===== src/rtl/servo_pkg.sv =====
// rtl/servo_pkg.sv - shared state encoding, command indices and timing defaults for the servo scan sequencer
package servo_pkg;

  typedef enum logic [3:0] {
    ST_IDLE      = 4'd0,
    ST_ZERO      = 4'd1,
    ST_WAIT_ZERO = 4'd2,
    ST_SWEEP     = 4'd3,
    ST_WAIT_X    = 4'd4,
    ST_STEP      = 4'd5,
    ST_WAIT_Y    = 4'd6,
    ST_RETURN    = 4'd7,
    ST_WAIT_RTZ  = 4'd8
  } scan_state_t;

  // Bit positions of the per-axis command vector
  localparam int CMD_W       = 5;
  localparam int CMD_NEUTRAL = 0;
  localparam int CMD_FORWARD = 1;
  localparam int CMD_REVERSE = 2;
  localparam int CMD_ZERO    = 3;
  localparam int CMD_RTZ     = 4;

  // 20 ms servo frame at 100 MHz; the wait watchdog allows 200 frames (4 s)
  localparam int unsigned PWM_PERIOD_CYCLES  = 2_000_000;
  localparam int unsigned DEFAULT_WAIT_LIMIT = 200 * PWM_PERIOD_CYCLES;

  // One-hot command vector with only the requested command set
  function automatic logic [CMD_W-1:0] cmd_pulse(input int idx);
    return CMD_W'(1) << idx;
  endfunction

endpackage


===== src/rtl/scan_watchdog.sv =====
// rtl/scan_watchdog.sv - loadable down-counter flagging too long a stay in one scan state
module scan_watchdog #(
  parameter int unsigned LIMIT = 400_000_000
) (
  input  logic PCLK,
  input  logic PRESET,
  input  logic load,
  output logic expired
);

  localparam int WD_W = (LIMIT > 1) ? $clog2(LIMIT) : 1;
  localparam logic [WD_W-1:0] LOAD_VAL = WD_W'(LIMIT - 1);

  logic [WD_W-1:0] cnt;

  // Reload on every state entry, otherwise count down and hold at zero
  always_ff @(posedge PCLK or posedge PRESET) begin
    if (PRESET)
      cnt <= '0;
    else if (load)
      cnt <= LOAD_VAL;
    else if (cnt != '0)
      cnt <= cnt - WD_W'(1);
  end

  // Zero is reached in the LIMIT-th cycle after the load
  assign expired = (cnt == '0);

endmodule


===== src/rtl/servo_scan_sequencer.sv =====
// rtl/servo_scan_sequencer.sv - boustrophedon raster scan sequencer for a pan/tilt servo pair
module servo_scan_sequencer
  import servo_pkg::*;
#(
  parameter int          CNT_W      = 32,
  parameter int          ROW_W      = 8,
  parameter int unsigned WAIT_LIMIT = DEFAULT_WAIT_LIMIT
) (
  input  logic             PCLK,
  input  logic             PRESET,
  input  logic             start,
  input  logic             abort,
  input  logic [CNT_W-1:0] cfg_x_span,
  input  logic [CNT_W-1:0] cfg_y_step,
  input  logic [ROW_W-1:0] cfg_rows,
  input  logic [CNT_W-1:0] x_fwd_cnt,
  input  logic [CNT_W-1:0] x_rev_cnt,
  input  logic [CNT_W-1:0] y_fwd_cnt,
  input  logic [CNT_W-1:0] y_rev_cnt,
  input  logic             x_in_rtz,
  input  logic             y_in_rtz,
  output logic             x_cmd_neutral,
  output logic             x_cmd_forward,
  output logic             x_cmd_reverse,
  output logic             x_cmd_zero,
  output logic             x_cmd_rtz,
  output logic             y_cmd_neutral,
  output logic             y_cmd_forward,
  output logic             y_cmd_reverse,
  output logic             y_cmd_zero,
  output logic             y_cmd_rtz,
  output logic             busy,
  output logic             done,
  output logic             fault,
  output logic [ROW_W-1:0] row_idx
);

  scan_state_t state, state_nxt;
  logic [CNT_W-1:0] span_q, span_nxt, step_q, step_nxt;
  logic [ROW_W-1:0] rows_q, rows_nxt, row_q, row_nxt;
  logic             fault_q, fault_nxt, done_q, done_nxt;
  logic [CMD_W-1:0] x_cmd_q, x_cmd_nxt, y_cmd_q, y_cmd_nxt;
  logic signed [CNT_W:0] x_pos, y_pos, span_s, y_target_s;
  logic [CNT_W-1:0] y_target;
  logic             in_wait, wd_expired;

  // Positions carry one extra bit so a reverse overshoot reads as negative
  assign x_pos      = $signed({1'b0, x_fwd_cnt}) - $signed({1'b0, x_rev_cnt});
  assign y_pos      = $signed({1'b0, y_fwd_cnt}) - $signed({1'b0, y_rev_cnt});
  assign span_s     = $signed({1'b0, span_q});
  assign y_target   = (CNT_W'(row_q) + CNT_W'(1)) * step_q;
  assign y_target_s = $signed({1'b0, y_target});
  assign in_wait    = (state == ST_WAIT_ZERO) || (state == ST_WAIT_X) ||
                      (state == ST_WAIT_Y)    || (state == ST_WAIT_RTZ);

  scan_watchdog #(.LIMIT(WAIT_LIMIT)) u_watchdog (
    .PCLK    (PCLK),
    .PRESET  (PRESET),
    .load    (state_nxt != state),
    .expired (wd_expired)
  );

  // Registered state, latched geometry, status flags and command pulses
  always_ff @(posedge PCLK or posedge PRESET) begin
    if (PRESET) begin
      state   <= ST_IDLE;
      span_q  <= '0;
      step_q  <= '0;
      rows_q  <= '0;
      row_q   <= '0;
      fault_q <= 1'b0;
      done_q  <= 1'b0;
      x_cmd_q <= '0;
      y_cmd_q <= '0;
    end else begin
      state   <= state_nxt;
      span_q  <= span_nxt;
      step_q  <= step_nxt;
      rows_q  <= rows_nxt;
      row_q   <= row_nxt;
      fault_q <= fault_nxt;
      done_q  <= done_nxt;
      x_cmd_q <= x_cmd_nxt;
      y_cmd_q <= y_cmd_nxt;
    end
  end

  // Next-state and next-command decode; abort beats the watchdog, both beat normal flow
  always_comb begin
    state_nxt = state;
    span_nxt  = span_q;
    step_nxt  = step_q;
    rows_nxt  = rows_q;
    row_nxt   = row_q;
    fault_nxt = fault_q;
    done_nxt  = 1'b0;
    x_cmd_nxt = '0;
    y_cmd_nxt = '0;
    if (state != ST_IDLE && abort) begin
      x_cmd_nxt = cmd_pulse(CMD_NEUTRAL);
      y_cmd_nxt = cmd_pulse(CMD_NEUTRAL);
      state_nxt = ST_IDLE;
    end else if (in_wait && wd_expired) begin
      x_cmd_nxt = cmd_pulse(CMD_NEUTRAL);
      y_cmd_nxt = cmd_pulse(CMD_NEUTRAL);
      fault_nxt = 1'b1;
      state_nxt = ST_IDLE;
    end else begin
      case (state)
        ST_IDLE: begin
          if (start && !abort) begin
            span_nxt  = cfg_x_span;
            step_nxt  = cfg_y_step;
            rows_nxt  = cfg_rows;
            row_nxt   = '0;
            fault_nxt = 1'b0;
            if (cfg_rows == '0 || cfg_x_span == '0)
              done_nxt = 1'b1;
            else
              state_nxt = ST_ZERO;
          end
        end
        ST_ZERO: begin
          x_cmd_nxt = cmd_pulse(CMD_ZERO);
          y_cmd_nxt = cmd_pulse(CMD_ZERO);
          state_nxt = ST_WAIT_ZERO;
        end
        ST_WAIT_ZERO: begin
          if (x_fwd_cnt == '0 && x_rev_cnt == '0 && y_fwd_cnt == '0 && y_rev_cnt == '0)
            state_nxt = ST_SWEEP;
        end
        ST_SWEEP: begin
          x_cmd_nxt = row_q[0] ? cmd_pulse(CMD_REVERSE) : cmd_pulse(CMD_FORWARD);
          state_nxt = ST_WAIT_X;
        end
        ST_WAIT_X: begin
          if (row_q[0] ? (x_pos <= 0) : (x_pos >= span_s)) begin
            x_cmd_nxt = cmd_pulse(CMD_NEUTRAL);
            state_nxt = (row_q == rows_q - ROW_W'(1)) ? ST_RETURN : ST_STEP;
          end
        end
        ST_STEP: begin
          y_cmd_nxt = cmd_pulse(CMD_FORWARD);
          state_nxt = ST_WAIT_Y;
        end
        ST_WAIT_Y: begin
          if (y_pos >= y_target_s) begin
            y_cmd_nxt = cmd_pulse(CMD_NEUTRAL);
            row_nxt   = row_q + ROW_W'(1);
            state_nxt = ST_SWEEP;
          end
        end
        ST_RETURN: begin
          x_cmd_nxt = cmd_pulse(CMD_RTZ);
          y_cmd_nxt = cmd_pulse(CMD_RTZ);
          state_nxt = ST_WAIT_RTZ;
        end
        ST_WAIT_RTZ: begin
          if (x_pos == 0 && y_pos == 0 && !x_in_rtz && !y_in_rtz) begin
            done_nxt  = 1'b1;
            state_nxt = ST_IDLE;
          end
        end
        default: state_nxt = ST_IDLE;
      endcase
    end
  end

  assign x_cmd_neutral = x_cmd_q[CMD_NEUTRAL];
  assign x_cmd_forward = x_cmd_q[CMD_FORWARD];
  assign x_cmd_reverse = x_cmd_q[CMD_REVERSE];
  assign x_cmd_zero    = x_cmd_q[CMD_ZERO];
  assign x_cmd_rtz     = x_cmd_q[CMD_RTZ];
  assign y_cmd_neutral = y_cmd_q[CMD_NEUTRAL];
  assign y_cmd_forward = y_cmd_q[CMD_FORWARD];
  assign y_cmd_reverse = y_cmd_q[CMD_REVERSE];
  assign y_cmd_zero    = y_cmd_q[CMD_ZERO];
  assign y_cmd_rtz     = y_cmd_q[CMD_RTZ];
  assign busy          = (state != ST_IDLE);
  assign done          = done_q;
  assign fault         = fault_q;
  assign row_idx       = row_q;

endmodule


===== config.mk =====
export PLATFORM = asap7
export DESIGN_NAME = servo_scan_sequencer
export DESIGN_NICKNAME = d
export VERILOG_FILES = /design/src/rtl/servo_pkg.sv /design/src/rtl/scan_watchdog.sv /design/src/rtl/servo_scan_sequencer.sv
export SDC_FILE = /design/constraint.sdc
export NUM_CORES = 1
export LEC_CHECK = 0
export BUFFER_PORTS_ARGS = -buffer_cell BUFx2_ASAP7_75t_R
export CORE_UTILIZATION = 50
export CORNER = TC
export CTS_BUF_LIST = BUFx4_ASAP7_75t_R BUFx8_ASAP7_75t_R
export CTS_CLUSTER_DIAMETER = 20
export DETAILED_ROUTE_END_ITERATION = 8
export HOLD_SLACK_MARGIN = 3.0
export PLACE_DENSITY = 0.77
export SLEW_MARGIN = 20
export SYNTH_ARGS = -nofsm -noshare
export SYNTH_HDL_FRONTEND = slang
export SYNTH_SLANG_ARGS = --single-unit

===== constraint.sdc =====
# times in ps, capacitances in fF
create_clock -name PCLK -period 1800 [get_ports PCLK]
set_input_delay 90 -clock PCLK [delete_from_list [all_inputs] [get_ports PCLK]]
set_output_delay 90 -clock PCLK [all_outputs]
set_load 3 [all_outputs]

===== asap7_excerpts/config.mk =====
# Some lines of asap7/config.mk
# A value set with ?= is a default, which the design's own settings replace.
export DONT_USE_CELLS          = *x1p*_ASAP7* *xp*_ASAP7*
export DONT_USE_CELLS          += SDF* ICG*
export PLACE_DENSITY ?= 0.60
export MIN_ROUTING_LAYER       ?= M2
export MIN_CLK_ROUTING_LAYER   ?= M4
export MAX_ROUTING_LAYER       ?= M7

===== asap7_excerpts/tech.lef =====
# Some lines of asap7/lef/asap7_tech_1x_201209.lef
LAYER M2
  TYPE ROUTING ;
  DIRECTION HORIZONTAL ;
  WIDTH 0.018 ;
  PITCH 0.045 0.036 ;
END M2
LAYER M3
  TYPE ROUTING ;
  DIRECTION VERTICAL ;
  PITCH 0.036 ;
  WIDTH 0.018 ;
END M3
LAYER M4
  TYPE ROUTING ;
  DIRECTION HORIZONTAL ;
  PITCH 0.048 ;
  WIDTH 0.024 ;
END M4
LAYER M5
  TYPE ROUTING ;
  DIRECTION VERTICAL ;
  PITCH 0.048 ;
  WIDTH 0.024 ;
END M5
LAYER M6
  TYPE ROUTING ;
  DIRECTION HORIZONTAL ;
  PITCH 0.064 ;
  WIDTH 0.032 ;
END M6
LAYER M7
  TYPE ROUTING ;
  DIRECTION VERTICAL ;
  PITCH 0.064 ;
  WIDTH 0.032 ;
  TYPE ROUTING ;
  DIRECTION VERTICAL ;
END M7
# Some lines of asap7/lef/asap7sc7p5t_28_R_1x_220121a.lef
SITE asap7sc7p5t
  CLASS CORE ;
  SIZE 0.054 BY 0.270 ;
END asap7sc7p5t

===== asap7_excerpts/setRC.tcl =====
# Some lines of asap7/setRC.tcl
# Resistance in kohm and capacitance in fF, per um of wire. Final timing uses extracted values instead.
set_layer_rc -layer M2 -resistance 4.62311E-02 -capacitance 1.84542E-01
set_layer_rc -layer M3 -resistance 3.63251E-02 -capacitance 1.53955E-01
set_layer_rc -layer M4 -resistance 2.03083E-02 -capacitance 1.89434E-01
set_layer_rc -layer M5 -resistance 1.93005E-02 -capacitance 1.71593E-01
set_layer_rc -layer M6 -resistance 1.18619E-02 -capacitance 1.76146E-01
set_layer_rc -layer M7 -resistance 1.25311E-02 -capacitance 1.47030E-01
set_wire_rc -signal -resistance 3.23151E-02 -capacitance 1.73323E-01
set_wire_rc -clock -resistance 5.13971E-02 -capacitance 1.44549E-01

===== asap7_excerpts/cells.lib =====
/* Parts of the Liberty data used for synthesis and timing (excerpt, values as in the source).
   Cells: for some kinds of gate, the type with the most instances after synthesis of the first run.
   Some cells of the worst setup path after layout of the first run are included. Some of that
   path's arcs have their delay table, in full. Further tables are examples, with their first few
   index points only. All files have the units and conditions of the first. Other cells, attributes
   and tables are omitted. */
/* asap7/lib/NLDM/asap7sc7p5t_INVBUF_RVT_TT_nldm_220122.lib.gz */
library (asap7sc7p5t_INVBUF_RVT_TT_nldm_211120) {
  delay_model : table_lookup;
  capacitive_load_unit (1,ff);
  leakage_power_unit : "1pW";
  time_unit : "1ps";
  voltage_unit : "1V";
  input_threshold_pct_fall : 50;
  input_threshold_pct_rise : 50;
  nom_temperature : 25;
  nom_voltage : 0.7;
  output_threshold_pct_fall : 50;
  output_threshold_pct_rise : 50;
  slew_lower_threshold_pct_fall : 10;
  slew_lower_threshold_pct_rise : 10;
  slew_upper_threshold_pct_fall : 90;
  slew_upper_threshold_pct_rise : 90;
  operating_conditions (PVT_0P7V_25C) {
    process : 1;
    temperature : 25;
    voltage : 0.7;
  }
  lu_table_template (delay_template_7x7_x1) {
    variable_1 : input_net_transition;
    variable_2 : total_output_net_capacitance;
  }
  power_lut_template (power_template_7x7_x1) {
    variable_1 : input_transition_time;
    variable_2 : total_output_net_capacitance;
  }
  cell (INVx1_ASAP7_75t_R) {
    area : 0.04374;
    leakage_power () {
      value : 51.1588;
    }
    pin (Y) {
      direction : output;
      function : "!A";
      timing () {
        related_pin : "A";
        timing_sense : negative_unate;
        timing_type : combinational;
        cell_fall (delay_template_7x7_x1) {
          index_1 ("5, 10, 20, 40, 80, 160, 320");
          index_2 ("0.72, 1.44, 2.88, 5.76, 11.52, 23.04, 46.08");
          values ( \
            "6.00518, 8.39622, 13.0781, 22.4237, 41.1426, 78.379, 153.031", \
            "7.71302, 10.1596, 14.8368, 24.1492, 42.761, 80.0613, 154.617", \
            "10.1061, 13.3743, 18.4017, 27.697, 46.399, 83.5346, 158.105", \
            "13.269, 17.8226, 24.5832, 35.049, 53.655, 90.7296, 165.181", \
            "17.3575, 23.7179, 33.1966, 47.1425, 68.0362, 105.158, 179.514", \
            "22.5185, 31.2389, 44.3655, 63.7283, 92.1292, 134.491, 208.906", \
            "28.6074, 40.4989, 58.5851, 85.3283, 124.678, 182.428, 267.697" \
          );
        }
      }
      internal_power () {
        related_pin : "A";
        rise_power (power_template_7x7_x1) {
          index_1 ("5, 10");
          index_2 ("0.72, 1.44, 2.88");
          values ( \
            "0.121576, 0.124757, 0.126906", \
            "0.116237, 0.119238, 0.120157" \
          );
        }
      }
    }
    pin (A) {
      direction : input;
      capacitance : 0.619928;
    }
  }
}
/* asap7/lib/NLDM/asap7sc7p5t_OA_RVT_TT_nldm_211120.lib.gz */
library (asap7sc7p5t_OA_RVT_TT_nldm_211120) {
  lu_table_template (delay_template_7x7_x1) {
    variable_1 : input_net_transition;
    variable_2 : total_output_net_capacitance;
  }
  cell (OA21x2_ASAP7_75t_R) {
    area : 0.10206;
    leakage_power () {
      value : 177.822;
    }
    pin (Y) {
      direction : output;
      function : "(A1 * B) + (A2 * B)";
    }
    pin (A1) {
      direction : input;
      capacitance : 0.554684;
    }
    pin (A2) {
      direction : input;
      capacitance : 0.584891;
    }
    pin (B) {
      direction : input;
      capacitance : 0.572654;
    }
  }
  cell (OA31x2_ASAP7_75t_R) {
    area : 0.2187;
    pin (Y) {
      direction : output;
      function : "(A1 * B1) + (A2 * B1) + (A3 * B1)";
      timing () {
        related_pin : "A3";
        timing_sense : positive_unate;
        timing_type : combinational;
        cell_fall (delay_template_7x7_x1) {
          index_1 ("5, 10, 20, 40, 80, 160, 320");
          index_2 ("1.44, 2.88, 5.76, 11.52, 23.04, 46.08, 92.16");
          values ( \
            "23.706, 27.2426, 33.0449, 43.1883, 62.2422, 99.7718, 174.616", \
            "24.9254, 28.4735, 34.2911, 44.4402, 63.5191, 101.043, 175.896", \
            "27.7707, 31.3022, 37.1234, 47.2792, 66.3604, 103.889, 178.741", \
            "32.913, 36.5482, 42.4222, 52.6287, 71.7143, 109.238, 184.094", \
            "39.8161, 43.4719, 49.5325, 60.0361, 79.4489, 116.975, 191.829", \
            "49.0869, 53.0753, 59.3428, 69.8973, 89.2849, 127.247, 202.304", \
            "60.6513, 65.1446, 71.8343, 82.6539, 102.14, 139.596, 214.639" \
          );
        }
      }
    }
    pin (A1) {
      direction : input;
      capacitance : 0.881756;
    }
    pin (A2) {
      direction : input;
      capacitance : 0.886317;
    }
    pin (A3) {
      direction : input;
      capacitance : 1.06364;
    }
    pin (B1) {
      direction : input;
      capacitance : 0.5018;
    }
  }
}
/* asap7/lib/NLDM/asap7sc7p5t_SIMPLE_RVT_TT_nldm_211120.lib.gz */
library (asap7sc7p5t_SIMPLE_RVT_TT_nldm_211120) {
  lu_table_template (delay_template_7x7_x1) {
    variable_1 : input_net_transition;
    variable_2 : total_output_net_capacitance;
  }
  power_lut_template (power_template_7x7_x1) {
    variable_1 : input_transition_time;
    variable_2 : total_output_net_capacitance;
  }
  cell (FAx1_ASAP7_75t_R) {
    area : 0.20412;
    leakage_power () {
      value : 212.189;
    }
    pin (CON) {
      direction : output;
      function : "(!A * !B) + (!A * !CI) + (!B * !CI)";
      internal_power () {
        related_pin : "CI";
        when : "(!A * B)";
        rise_power (power_template_7x7_x1) {
          index_1 ("5, 10, 20");
          index_2 ("0.72, 1.44");
          values ( \
            "0.210659, 0.211477", \
            "0.209169, 0.209889", \
            "0.204622, 0.206806" \
          );
        }
      }
    }
    pin (SN) {
      direction : output;
      function : "(A * B * !CI) + (A * !B * CI) + (!A * B * CI) + (!A * !B * !CI)";
    }
    pin (A) {
      direction : input;
      capacitance : 1.82696;
    }
    pin (B) {
      direction : input;
      capacitance : 1.99671;
    }
    pin (CI) {
      direction : input;
      capacitance : 1.49446;
    }
  }
  cell (NAND2x1_ASAP7_75t_R) {
    area : 0.08748;
    leakage_power () {
      value : 91.2355;
    }
    pin (Y) {
      direction : output;
      function : "(!A) + (!B)";
    }
    pin (A) {
      direction : input;
      capacitance : 0.990183;
    }
    pin (B) {
      direction : input;
      capacitance : 0.990331;
    }
  }
  cell (NOR2x1_ASAP7_75t_R) {
    area : 0.08748;
    leakage_power () {
      value : 82.0628;
    }
    pin (Y) {
      direction : output;
      function : "(!A * !B)";
    }
    pin (A) {
      direction : input;
      capacitance : 1.00136;
    }
    pin (B) {
      direction : input;
      capacitance : 1.01718;
    }
  }
  cell (OR3x1_ASAP7_75t_R) {
    area : 0.08748;
    pin (Y) {
      direction : output;
      function : "(A) + (B) + (C)";
      timing () {
        related_pin : "B";
        timing_sense : positive_unate;
        timing_type : combinational;
        cell_fall (delay_template_7x7_x1) {
          index_1 ("5, 10, 20, 40, 80, 160, 320");
          index_2 ("0.72, 1.44, 2.88, 5.76, 11.52, 23.04, 46.08");
          values ( \
            "27.4302, 31.0292, 36.947, 47.2419, 66.3424, 103.807, 178.462", \
            "28.5706, 32.1562, 38.094, 48.3869, 67.5059, 104.964, 179.622", \
            "30.9661, 34.5532, 40.4876, 50.7821, 69.9154, 107.366, 182.025", \
            "35.4464, 39.0772, 45.0603, 55.3883, 74.5117, 111.955, 186.613", \
            "42.1911, 46.0072, 52.2006, 62.8343, 82.1971, 119.682, 194.327", \
            "52.2049, 56.285, 62.7755, 73.5906, 93.0974, 131.046, 205.641", \
            "67.7803, 72.1708, 79.2073, 90.3937, 110.074, 147.822, 223.104" \
          );
        }
      }
    }
    pin (A) {
      direction : input;
      capacitance : 0.591509;
    }
    pin (B) {
      direction : input;
      capacitance : 0.553062;
    }
    pin (C) {
      direction : input;
      capacitance : 0.553348;
    }
  }
}

* Use of the excerpt's cells after synthesis of the first run
** Instances and area
- INVx1 :: count 458, area of all instances 20.033 um2
- NOR2x1 :: count 212, area of all instances 18.546 um2
- OA21x2 :: count 180, area of all instances 18.371 um2
- NAND2x1 :: count 162, area of all instances 14.172 um2
- FAx1 :: count 157, area of all instances 32.047 um2
- OR3x1 :: count 84, area of all instances 7.348 um2
- OA31x2 :: count 10, area of all instances 2.187 um2
- other types (43) :: count 1392, area of all instances 197.676 um2
- all cells :: count 2655, area of all instances 310.379 um2

* Slew, load and delay along the final worst setup path of the first run
With extracted wires. A load is pins plus wire; the timer also models wire resistance, so a delay can differ from the table's value at that load.
** Launch
- Kind :: reg-to-reg
- Clock arrival at the launching flip-flop :: 74.1 ps
** Arc by arc
- DFFASRHQNx1 :: pins CLK -> QN, edges rise -> rise, wire delay to the input 0.0 ps, slew at the input 16.4 ps, load 12.71 fF, arc delay 111.1 ps
- NOR2x1 :: pins A -> Y, edges rise -> fall, wire delay to the input 1.5 ps, slew at the input 126.5 ps, load 2.37 fF, arc delay 42.0 ps
- XNOR2x2 :: pins B -> Y, edges fall -> rise, wire delay to the input 0.2 ps, slew at the input 44.8 ps, load 37.62 fF, arc delay 103.2 ps
- NOR2x1 :: pins B -> Y, edges rise -> fall, wire delay to the input 4.6 ps, slew at the input 186.5 ps, load 2.06 fF, arc delay 42.5 ps
- FAx1 :: pins B -> CON, edges fall -> rise, wire delay to the input 0.1 ps, slew at the input 49.1 ps, load 0.66 fF, arc delay 33.0 ps
- FAx1 :: pins CON -> SN, edges rise -> fall, wire delay to the input 0.0 ps, slew at the input 41.3 ps, load 0.68 fF, arc delay 18.2 ps
- INVx1 :: pins A -> Y, edges fall -> rise, wire delay to the input 0.1 ps, slew at the input 30.2 ps, load 2.12 fF, arc delay 21.1 ps
- FAx1 :: pins B -> CON, edges rise -> fall, wire delay to the input 0.2 ps, slew at the input 26.2 ps, load 1.60 fF, arc delay 27.7 ps
- FAx1 :: pins CON -> SN, edges fall -> rise, wire delay to the input 0.0 ps, slew at the input 34.1 ps, load 0.68 fF, arc delay 19.9 ps
- INVx1 :: pins A -> Y, edges rise -> fall, wire delay to the input 0.1 ps, slew at the input 35.3 ps, load 1.73 fF, arc delay 18.0 ps
- FAx1 :: pins CI -> SN, edges fall -> fall, wire delay to the input 0.1 ps, slew at the input 20.4 ps, load 2.51 fF, arc delay 74.8 ps
- INVx1 :: pins A -> Y, edges fall -> rise, wire delay to the input 0.2 ps, slew at the input 77.4 ps, load 2.99 fF, arc delay 38.5 ps
- [... 9 more ...]
- OA31x2 :: pins A3 -> Y, edges fall -> fall, wire delay to the input 0.2 ps, slew at the input 12.6 ps, load 3.06 fF, arc delay 29.5 ps
- OR3x1 :: pins B -> Y, edges fall -> fall, wire delay to the input 0.2 ps, slew at the input 19.2 ps, load 1.28 fF, arc delay 33.5 ps
- AO21x1 :: pins A2 -> Y, edges fall -> fall, wire delay to the input 0.1 ps, slew at the input 15.8 ps, load 1.15 fF, arc delay 23.8 ps
- XOR2x2 :: pins B -> Y, edges fall -> rise, wire delay to the input 0.1 ps, slew at the input 12.8 ps, load 2.42 fF, arc delay 37.7 ps
- NOR3x1 :: pins C -> Y, edges rise -> fall, wire delay to the input 0.2 ps, slew at the input 17.0 ps, load 2.76 fF, arc delay 22.9 ps
- OR5x1 :: pins A -> Y, edges fall -> fall, wire delay to the input 0.1 ps, slew at the input 29.4 ps, load 1.20 fF, arc delay 45.1 ps
- AOI221x1 :: pins B1 -> Y, edges fall -> rise, wire delay to the input 0.1 ps, slew at the input 19.7 ps, load 0.66 fF, arc delay 16.4 ps
- OR3x1 :: pins A -> Y, edges rise -> rise, wire delay to the input 0.0 ps, slew at the input 19.4 ps, load 0.78 fF, arc delay 17.9 ps
- AND5x1 :: pins B -> Y, edges rise -> rise, wire delay to the input 0.1 ps, slew at the input 10.3 ps, load 0.49 fF, arc delay 36.9 ps
- OR5x1 :: pins B -> Y, edges rise -> rise, wire delay to the input 0.0 ps, slew at the input 14.8 ps, load 6.63 fF, arc delay 42.9 ps
- AND3x2 :: pins B -> Y, edges rise -> rise, wire delay to the input 3.7 ps, slew at the input 67.3 ps, load 28.63 fF, arc delay 91.8 ps
- OR3x1 :: pins A -> Y, edges rise -> rise, wire delay to the input 14.8 ps, slew at the input 150.1 ps, load 0.61 fF, arc delay 31.4 ps
** End of the path
- Arrival :: 1303.2 ps
- Data required time :: 1850.6 ps
- Setup slack :: 547.3 ps

==> results of run 1 <==
flip-flops by register name, summed over array words and instances (netlist names):
register,cells
done,1
step_q,32
y_cmd_q,4
u_watchdog.cnt,29
x_cmd_q,3
state,4
fault,1
row_idx,8
rows_q,8
span_q,32
cell families (layout without fill, tap and decap cells):
| logic type | Yosys count | in the layout | share of synthesized area (%) |
|---|---|---|---|
| simple gates | 904 | 904 | 27.3 |
| buf+inv | 588 | 724 | 9.80 |
| compound gates | 573 | 573 | 22.5 |
| fa+ha+maj | 245 | 245 | 14.0 |
| xor+xnor | 221 | 221 | 11.4 |
| flops | 122 | 122 | 14.9 |
| other cells | 2 | 123 | 0.0282 |
power groups by stage:
stage / Combinational [W] / Clock [W] / Sequential (W)
final: 0.000774 / 0.0000764 / 0.000181
after detailed placement: 0.000766 / 0 / 0.000182
after CTS: 0.000769 / 0.0000767 / 0.000180
after global routing: 0.000809 / 0.0000795 / 0.000184
after floorplan: 0.000746 / 0 / 0.000137
after global placement: 0.000757 / 0 / 0.000181
Yosys cell counts, types with 2 or more instances:
| cell type | count | area share, % |
|---|---|---|
| OR2x2 | 91 | 2.6 |
| AO21x1 | 94 | 2.6 |
| AO31x2 | 11 | 0.83 |
| AOI21x1 | 57 | 2.1 |
| AOI221x1 | 9 | 0.59 |
| AOI22x1 | 11 | 0.52 |
| AO32x1 | 14 | 0.53 |
| AND2x2 | 115 | 3.2 |
| AND4x1 | 26 | 0.85 |
| XNOR2x1 | 2 | 0.11 |
| AO221x1 | 21 | 0.99 |
| OA31x2 | 10 | 0.70 |
| AO22x1 | 11 | 0.47 |
| OA22x2 | 6 | 0.28 |
| BUFx3 | 7 | 0.20 |
| XNOR2x2 | 148 | 7.6 |
| MAJx2 | 88 | 3.7 |
| AND3x1 | 72 | 2.0 |
| OR4x1 | 55 | 1.8 |
| OR5x1 | 30 | 1.1 |
| OAI22x1 | 7 | 0.33 |
| AO222x2 | 3 | 0.17 |
| OR3x1 | 84 | 2.4 |
| NAND2x1 | 162 | 4.6 |
| AO211x2 | 10 | 0.75 |
| NOR2x1 | 212 | 6.0 |
| OAI21x1 | 45 | 1.7 |
| BUFx2 | 113 | 2.7 |
| NOR3x1 | 25 | 1.3 |
| AND5x1 | 11 | 0.41 |
| OA211x2 | 45 | 1.7 |
| INVx1 | 458 | 6.5 |
| XOR2x2 | 70 | 3.6 |
| OA222x2 | 25 | 1.4 |
| BUFx6f | 8 | 0.38 |
| OA21x2 | 180 | 5.9 |
| DFFASRHQNx1 | 122 | 15 |
| FAx1 | 157 | 10 |
| AOI211x1 | 12 | 0.68 |
| NAND3x1 | 18 | 0.93 |
layout make-up:
type / instances / area, um2 / area share [%]
Multi-Input combinational cell: 1943 / 234 / 70.2
Sequential cell: 122 / 46.2 / 13.9
Inverter: 458 / 20.1 / 6.03
Timing Repair Buffer: 234 / 17.4 / 5.24
Tie cell: 123 / 5.38 / 1.62
Tap cell: 182 / 5.31 / 1.59
Clock buffer: 20 / 3.43 / 1.03
Clock inverter: 12 / 1.31 / 0.394
how the worst max path moves through the flow:
stage	startpoint	to	cells after the start
3_3_place_gp	row_idx[1]$_DFFE_PP0P_	u_watchdog.cnt[15]$_DFFE_PP0P_	27
3_5_place_dp	row_idx[1]$_DFFE_PP0P_	u_watchdog.cnt[23]$_DFFE_PP0P_	27
2_1_floorplan	row_idx[1]$_DFFE_PP0P_	row_idx[6]$_DFFE_PP0P_	30
4_1_cts	row_idx[1]$_DFFE_PP0P_	u_watchdog.cnt[6]$_DFFE_PP0P_	27
5_1_grt	row_idx[1]$_DFFE_PP0P_	u_watchdog.cnt[8]$_DFFE_PP0P_	27
6_report	row_idx[0]$_DFFE_PP0P_	u_watchdog.cnt[8]$_DFFE_PP0P_	30
through the flow:
stage	utilization [%]	worst slack, ps	area [um2]	power, W	hold slack [ps]
6_report	54.5	547	333	0.00103	35.3
5_1_grt	54.5	510	333	0.00107	33.2
4_1_cts	54.5	568	332	0.00103	35.8
3_5_place_dp	53.7	567	328	0.000948	71.2
3_3_place_gp	53.7	577	328	0.000937	71.1
2_1_floorplan	-	745	316	0.000883	68.2
layer usage:
layer  wire length [um]  GRT usage, %
M6                    0             0
M4                 1020          4.00
M7                    0             0
M5                  272          3.18
M3                 3820          25.9
M2                 2350          26.9
==> summary.txt, run 1 <==
Most frequent cells in the layout - INVx1, BUFx2, NOR2x1, OA21x2, NAND2x1
Pin count of the biggest net entering global routing - 81
PortBufs - 225
Drt initial violations - 538
Synth Flop Type - DFFASRHQNx1
Final Instance Count excl. Fillers - 3094
Int Pwr - 0.000524 W
Seq/Total Area, Yosys - 14.9%
Die Y - 26.9 um
Layout cell share with drive strength beyond 1 - 36.9%
Worst Hold Path Cells - 2
Worst Setup Start Kind - flop
Worst-Margin Slew - 269 ps
Avg Inst Size Synth - 0.117 um2
Routed len/inst - 2.41 um
Status - finished clean
Register share of total power - 17.6%
Initial Util - 50.9%
Gpl congestion - 0.592
Routed WL - 7.46 mm
RR Endpoint - u_watchdog.cnt[8]$_DFFE_PP0P_
Fin crit share - 69.6%
Fraction of registers with async set/reset - 100%
Most common cell after layout, fill and taps aside - INVx1
Hold path start - cfg_y_step[23]
CP endpoint kind - flop
Combinational share of power - 75.0%
Minimum clock period - 1253 ps
Layout Skew - 12.1 ps
MaxCap Viol Count - 0
VDD IR max - 1500 uV
Flops & latches, synth - 122
Resized Gates After CTS - 0
Slew headroom - 16.1%
Leak - 262 nW
Clock power frac - 7.4%
Critical setup path kind - reg2reg
CTS tree - built
Synth unique cells - 50
# DRC - 0
Clock Tree Buf Depth - 2
Fin. max-slew vios - 0
Synth warnings - 1
Cts hold-fix bufs - 0
Die Wd - 26.9 um
Worst r2r path cells - 30
Worst skew pair latency - 76 ps
CP max stage cell - DFFASRHQNx1
Routed vias/inst - 7.83
Peak Freq - 798 MHz
CP max FO - 30
Final hold vios - 0
Antenna Nets Post-Route - 0
Ports - 227
Nets@finish - 3262
Reg-to-reg startpoint - row_idx[0]$_DFFE_PP0P_
# rows - 91
Global-route wire length before repair - 11.6 mm
Die Footprint - 724 um2
FILL cells - 3114
Power Density - 3100 nW/um2
Gr ovfl total - 0
RSZ-0062 raised after global routing - no
Area added between synthesis and finish - 7.22%
DP Cell Count - 3060
CP bufs+invs - 6
Diodes inserted - 0
Detail Placement HPWL - 6.16 mm
Family with the most delay on the worst path - simple AND/OR/NAND/NOR gates
DRT Pass-1 Iters - 4
TritonCTS Buffers - 17
Vias in the first global route - 22.9k
Hold crit path type - in2reg
Worst Hold End - step_q[23]$_DFFE_PP0P_
# Post-CTS Setup Buffers - 0
Cell area after synthesis - 310 um2
Area of the core - 610 um2
TNS Setup - 0 ps
# setup viols final - 0
Cells after Synth - 2655
Switching power - 0.000508 W
CTS Sinks - 122
Total number of vias - 24.2k
Required @ worst endpoint - 1851 ps
H-tree levels - 4
Gr usage total - 12.3%
Clock transition at path regs - 17 ps
CTS root buffer - BUFx8
Worst reg-to-reg setup slack - 547 ps
Worst Path Arrival - 1303 ps
Worst path max stage delay - 111 ps
Switching part of the total - 49.2%
No activity file was read; power rests on OpenSTA's default activity.
==> inputs of run 2 (changes only) <==
Settings changed: PLACE_DENSITY 0.77 to 0.79.
Clock period 1800 ps to 1054 ps, I/O delays scaled along.
==> run 2 against run 1 <==
  * First-iteration DRC count is 0.74% lower
  * Cell count is 4.7% higher
  * Clock power is 69% higher
  * Routed wire length is 0.98% lower
  * Combinational power is 87% higher
  * Count of clock-buffer cells in the layout is 3 lower
  * Cell area is 4.2% higher
  * Critical path depth is 1 lower
  * Die area stayed put
  * Non-clock buffer count is 146 higher
  * Core utilization is 2.3 points higher
  * Power is 80% higher
  * Critical endpoint is now u_watchdog.cnt[25]$_DFFE_PP0P_
  * Largest cell class unchanged
==> summary.txt, run 2 (synthesis results as in run 1) <==
VDD IR max - 3260 uV
Fin. max-slew vios - 0
Switching power - 0.000886 W
Most common cell after layout, fill and taps aside - INVx1
Nets@finish - 3408
Gr usage total - 12.2%
# setup viols final - 0
Initial Util - 50.9%
CP max FO - 18
Die Wd - 26.9 um
Layout cell share with drive strength beyond 1 - 40.1%
Fin crit share - 99.9%
CTS root buffer - BUFx8
Diodes inserted - 0
Routed WL - 7.39 mm
M3 wire length - 3.82 mm
Power Density - 5340 nW/um2
MaxCap Viol Count - 0
Antenna Nets Post-Route - 0
Minimum clock period - 1053 ps
Worst Setup Start Kind - flop
Global-route wire length before repair - 11.6 mm
RSZ-0062 raised after global routing - yes
Combinational share of power - 78.2%
CTS Sinks - 122
Detail Placement HPWL - 6.23 mm
CTS tree - built
Layout Skew - 8.53 ps
Peak Freq - 950 MHz
Clock power frac - 7.0%
DRT Pass-1 Iters - 4
TNS Setup - 0 ps
Routed len/inst - 2.28 um
Status - finished clean
CP max stage cell - FAx1
DP Cell Count - 3128
Worst path max stage delay - 99 ps
PortBufs - 225
Slew headroom - 32.8%
Switching part of the total - 47.8%
Leak - 285 nW
Worst reg-to-reg setup slack - 1 ps
Drt initial violations - 534
Pin count of the biggest net entering global routing - 69
Die Y - 26.9 um
M4 Wirelength - 956 um
M2 wire length - 2.31 mm
Largest registers - span_q (32), step_q (32), u_watchdog.cnt (29)
Gr ovfl total - 0
Area of the core - 610 um2
Register share of total power - 14.8%
Most frequent cells in the layout - INVx1, BUFx2, NOR2x1, OA21x2, NAND2x1
Final Instance Count excl. Fillers - 3239
Clock Tree Buf Depth - 2
Die Footprint - 724 um2
H-tree levels - 4
Routed vias/inst - 7.68
Clock transition at path regs - 17 ps
# rows - 91
Worst skew pair latency - 72 ps
Vias in the first global route - 23.4k
Area added between synthesis and finish - 11.7%
# DRC - 0
Final hold vios - 0
FILL cells - 3019
Worst-Margin Slew - 215 ps
Crit path top cell by count - MAJx2
Worst Path Arrival - 1114 ps
Total number of vias - 24.9k
Hold crit path type - in2reg
Int Pwr - 0.000967 W
Ports - 227
Critical setup path kind - reg2reg
Required @ worst endpoint - 1115 ps
TritonCTS Buffers - 17
Gpl congestion - 0.610
CP endpoint kind - flop
## run 2: worst max-delay path: cells and delay by family, from the launching register on
family	cells	cell delay, ps
xor gates and xnor gates	2	67
adders and majority gates	9	396
buffers and inverters	8	181
DFF	1	70
AOI/OAI and AO/OA	4	92
and+or+nand+nor	6	215
## run 2: metal layers
layer  global-route usage (%)  up-vias  part of all wire [%]
M2                       26.4    13800                    31
M7                          0        -                     0
M1                          -     9176                     -
M3                       25.7     1682                    52
M5                       3.61        8                   4.0
M4                       3.52      220                    13
M6                          0        0                 0.054
## run 2: repair_timing
action / 4_1_cts / 5_1_grt
resized for setup: 2 / 13
hold endpoints to repair: 34 / 5
setup buffers: 9 / 29
endpoints found under the setup margin: 40 / 40
pin swaps: 7 / 30
hold buffers: 34 / 5
gates cloned: 0 / 1
## run 2: layout make-up
type	instances	area [um2]	share of cell area, %
Inverter	458	20.1	5.80
Tap cell	182	5.31	1.53
Tie cell	123	5.38	1.55
Clock inverter	14	2.23	0.643
Multi-Input combinational cell	1943	234	67.5
Timing Repair Buffer	380	30.5	8.80
Clock buffer	17	2.97	0.858
Sequential cell	122	46.2	13.3
## run 2: power groups by stage
stage | Clock (W) | Sequential (W) | Combinational, W
after global routing | 0.000135 | 0.000278 | 0.00151
final | 0.000129 | 0.000274 | 0.00145
after global placement | 0 | 0.000275 | 0.00137
after CTS | 0.000130 | 0.000273 | 0.00142
after floorplan | 0 | 0.000234 | 0.00127
after detailed placement | 0 | 0.000276 | 0.00139
## run 2: worst paths after layout
kind,start,end,depth (start not counted)
worst max-delay path,row_idx[0]$_DFFE_PP0P_,u_watchdog.cnt[25]$_DFFE_PP0P_,29
worst min-delay path,cfg_x_span[29],span_q[29]$_DFFE_PP0P_,2
worst max register to register,row_idx[0]$_DFFE_PP0P_,u_watchdog.cnt[25]$_DFFE_PP0P_,29
worst min register to register,span_q[0]$_DFFE_PP0P_,span_q[0]$_DFFE_PP0P_,2
max in group asynchronous,PRESET,step_q[20]$_DFFE_PP0P_,3
min in group asynchronous,PRESET,span_q[14]$_DFFE_PP0P_,2
## run 2: metrics by stage
stage	setup WS (ps)	hold WS (ps)	area (um2)	util [%]	power [W]
after floorplan	0.824	63.4	316	-	0.00151
after global placement	-14.0	70.9	334	54.8	0.00164
after detailed placement	-40.3	70.9	334	54.8	0.00166
after CTS	2.04	3.23	343	56.2	0.00182
after global routing	-30.8	3.34	347	56.8	0.00193
final	0.973	9.25	347	56.8	0.00185
==> inputs of run 3 (changes only) <==
Settings changed: CORE_ASPECT_RATIO set to 1.2, PLACE_DENSITY 0.79 to 0.8, SYNTH_HIERARCHICAL set to 1, SYNTH_MINIMUM_KEEP_SIZE set to 0.
==> run 3 against run 2 <==
  * First-iteration DRC count shrank 3.7%
  * Synthesized cell count decreased by 0.90%
  * Clock power barely moved
  * The run now ends with setup timing unresolved
==> summary.txt, run 3 <==
Int Pwr - 0.00120 W
Most common cell after layout, fill and taps aside - INVx1
Layout Skew - 6.21 ps
CP max FO - 6
Routed len/inst - 2.26 um
Flops & latches, synth - 122
Total number of vias - 24.9k
Die Wd - 24.5 um
Area added between synthesis and finish - 14.7%
Worst-Margin Slew - 226 ps
Cells after Synth - 2631
Switching power - 0.00101 W
Biggest area consumer among synthesized cells - DFFASRHQNx1
Worst Setup Start Kind - flop
Gr usage total - 12.8%
Top-area cell type share of the netlist area - 15.2%
RSZ-0062 raised after global routing - yes
MaxCap Viol Count - 0
Clock transition at path regs - 16 ps
CTS tree - built
CP max stage cell - FAx1
Worst slack, placed - -65.2 ps
Total power - 0.00221 W
VDD IR max - 2680 uV
Critical setup path kind - reg2reg
Switching part of the total - 45.6%
Final Instance Count excl. Fillers - 3304
CP endpoint kind - flop
TNS Setup - -545 ps
# rows - 99
TritonCTS Buffers - 17
Routed vias/inst - 7.54
Detail Placement HPWL - 6.35 mm
Seq/Total Area, Yosys - 15.2%
Cell area after synthesis - 304 um2
Worst path max stage delay - 68 ps
Worst hold margin - 7.24 ps
Synth top area cells - DFFASRHQNx1, FAx1, XNOR2x2, INVx1, NOR2x1
Clock power frac - 5.8%
Crit path top cell by count - AO21x1
# DRC - 0
Worst Path Arrival - 1127 ps
Most frequent cells in the layout - INVx1, BUFx2, NOR2x1, BUFx3, NAND2x1
Leak - 296 nW
Gr ovfl total - 0
PortBufs - 225
Routed WL - 7.48 mm
DP Cell Count - 3242
Fin. max-slew vios - 0
Register share of total power - 11.8%
DRT Pass-1 Iters - 4
Initial Util - 50.6%
Combinational share of power - 82.4%
Cts hold-fix bufs - 0
Pin count of the biggest net entering global routing - 65
Largest registers - span_q (32), step_q (32), u_watchdog/cnt (29)
Synth warnings - 33
CTS root buffer - BUFx8
Global-route wire length before repair - 11.7 mm
Die Y - 29.0 um
Area of the core - 600 um2
Commonest cells in the netlist - INVx1, NOR2x1, NAND2x1
Power Density - 6340 nW/um2
Minimum clock period - 1079 ps
# setup viols final - 38
Required @ worst endpoint - 1102 ps
Most frequent cell after synthesis - INVx1
Hold crit path type - in2reg
Worst Slack Setup Final - -25.0 ps
Slew headroom - 29.4%
Nets@finish - 3454
Diodes inserted - 0
Ports - 227
Final hold vios - 0
Fraction of registers with async set/reset - 100%
Avg Inst Size Synth - 0.115 um2
Peak Freq - 927 MHz
Antenna Nets Post-Route - 0
Fin crit share - 102%
CTS Sinks - 122
Failing checks - setup timing
Synth unique cells - 55
Clock Tree Buf Depth - 2
H-tree levels - 4
Die Footprint - 710 um2
Vias in the first global route - 24.0k
Layout cell share with drive strength beyond 1 - 40.0%
Worst skew pair latency - 68 ps
Drt initial violations - 514
Status - finished with violations
Synth Flop Type - DFFASRHQNx1
Gpl congestion - 0.608
==> run 3: repair_timing <==
item | 4_1_cts | 5_1_grt
gates resized for setup | 17 | 5
hold endpoints to repair | 0 | 0
pin swaps | 48 | 25
cloned | 1 | 0
setup endpoints to repair | 39 | 40
setup buffers | 22 | 7
==> run 3: critical path, delay by kind of cell (launching register included) <==
kind / cells / cell delay, ps
xor gates and xnor gates: 2 / 58
adders and majority gates: 3 / 153
buffers and inverters: 7 / 153
DFF: 1 / 61
and+or+nand+nor: 10 / 341
AOI/OAI and AO/OA: 12 / 286
==> run 3: path summary, 6_finish.rpt <==
kind                                                      from                        endpoint  slack (ps)  cells past startpoint
worst max register to register          row_idx[2]$_DFFE_PP0P_  u_watchdog/cnt[13]$_DFFE_PP0P_         -25                     34
min in group asynchronous                               PRESET          span_q[28]$_DFFE_PP0P_          18                      2
worst min-delay path                            cfg_y_step[25]          step_q[25]$_DFFE_PP0P_           7                      2
worst min register to register  u_watchdog/cnt[28]$_DFFE_PP0P_  u_watchdog/cnt[28]$_DFFE_PP0P_          67                      1
max in group asynchronous                               PRESET          step_q[17]$_DFFE_PP0P_         882                      3
worst max-delay path                    row_idx[2]$_DFFE_PP0P_  u_watchdog/cnt[13]$_DFFE_PP0P_         -25                     34
==> run 3: area by class of cell <==
type                    instances  area, um2
clock buffers                  19       3.25
clock inverters                13       1.36
fillers                      2937        252
inverters                     447       19.7
multi-input cells            1933        228
flip-flops and latches        122       46.2
well taps                     198       5.77
tie cells                     123       5.38
repair buffers                449       38.4
==> run 3: kinds of logic (layout without fill, tap and decap cells) <==
group | Yosys count | after routing | share of synthesized area (%)
flops | 122 | 122 | 15.2
compound gates | 505 | 505 | 19.5
simple gates | 938 | 938 | 28.4
buf+inv | 573 | 928 | 9.68
other cells | 3 | 123 | 0.0432
xor+xnor | 234 | 234 | 12.4
fa+ha+maj | 256 | 256 | 14.8
==> run 3: metrics by stage <==
stage	instance area (um2)	util [%]
after floorplan	309	-
after global placement	340	56.6
after detailed placement	340	56.6
after CTS	348	57.9
after global routing	348	58.0
final	348	58.0
==> run 3: power by group through the flow <==
stage	clock network [W]	logic, W	registers, W
2_1_floorplan	0	0.00140	0.000238
3_3_place_gp	0	0.00175	0.000262
3_5_place_dp	0	0.00178	0.000263
4_1_cts	0.000127	0.00181	0.000260
5_1_grt	0.000132	0.00189	0.000264
6_report	0.000127	0.00182	0.000261
==> run 3: metal layers <==
layer	vias up	wire, um	global-route usage (%)
M1	9233	-	-
M2	13800	2170	25.4
M3	1680	4220	30.1
M4	238	845	2.98
M5	0	250	2.82
M6	0	0	0
M7	-	0	0
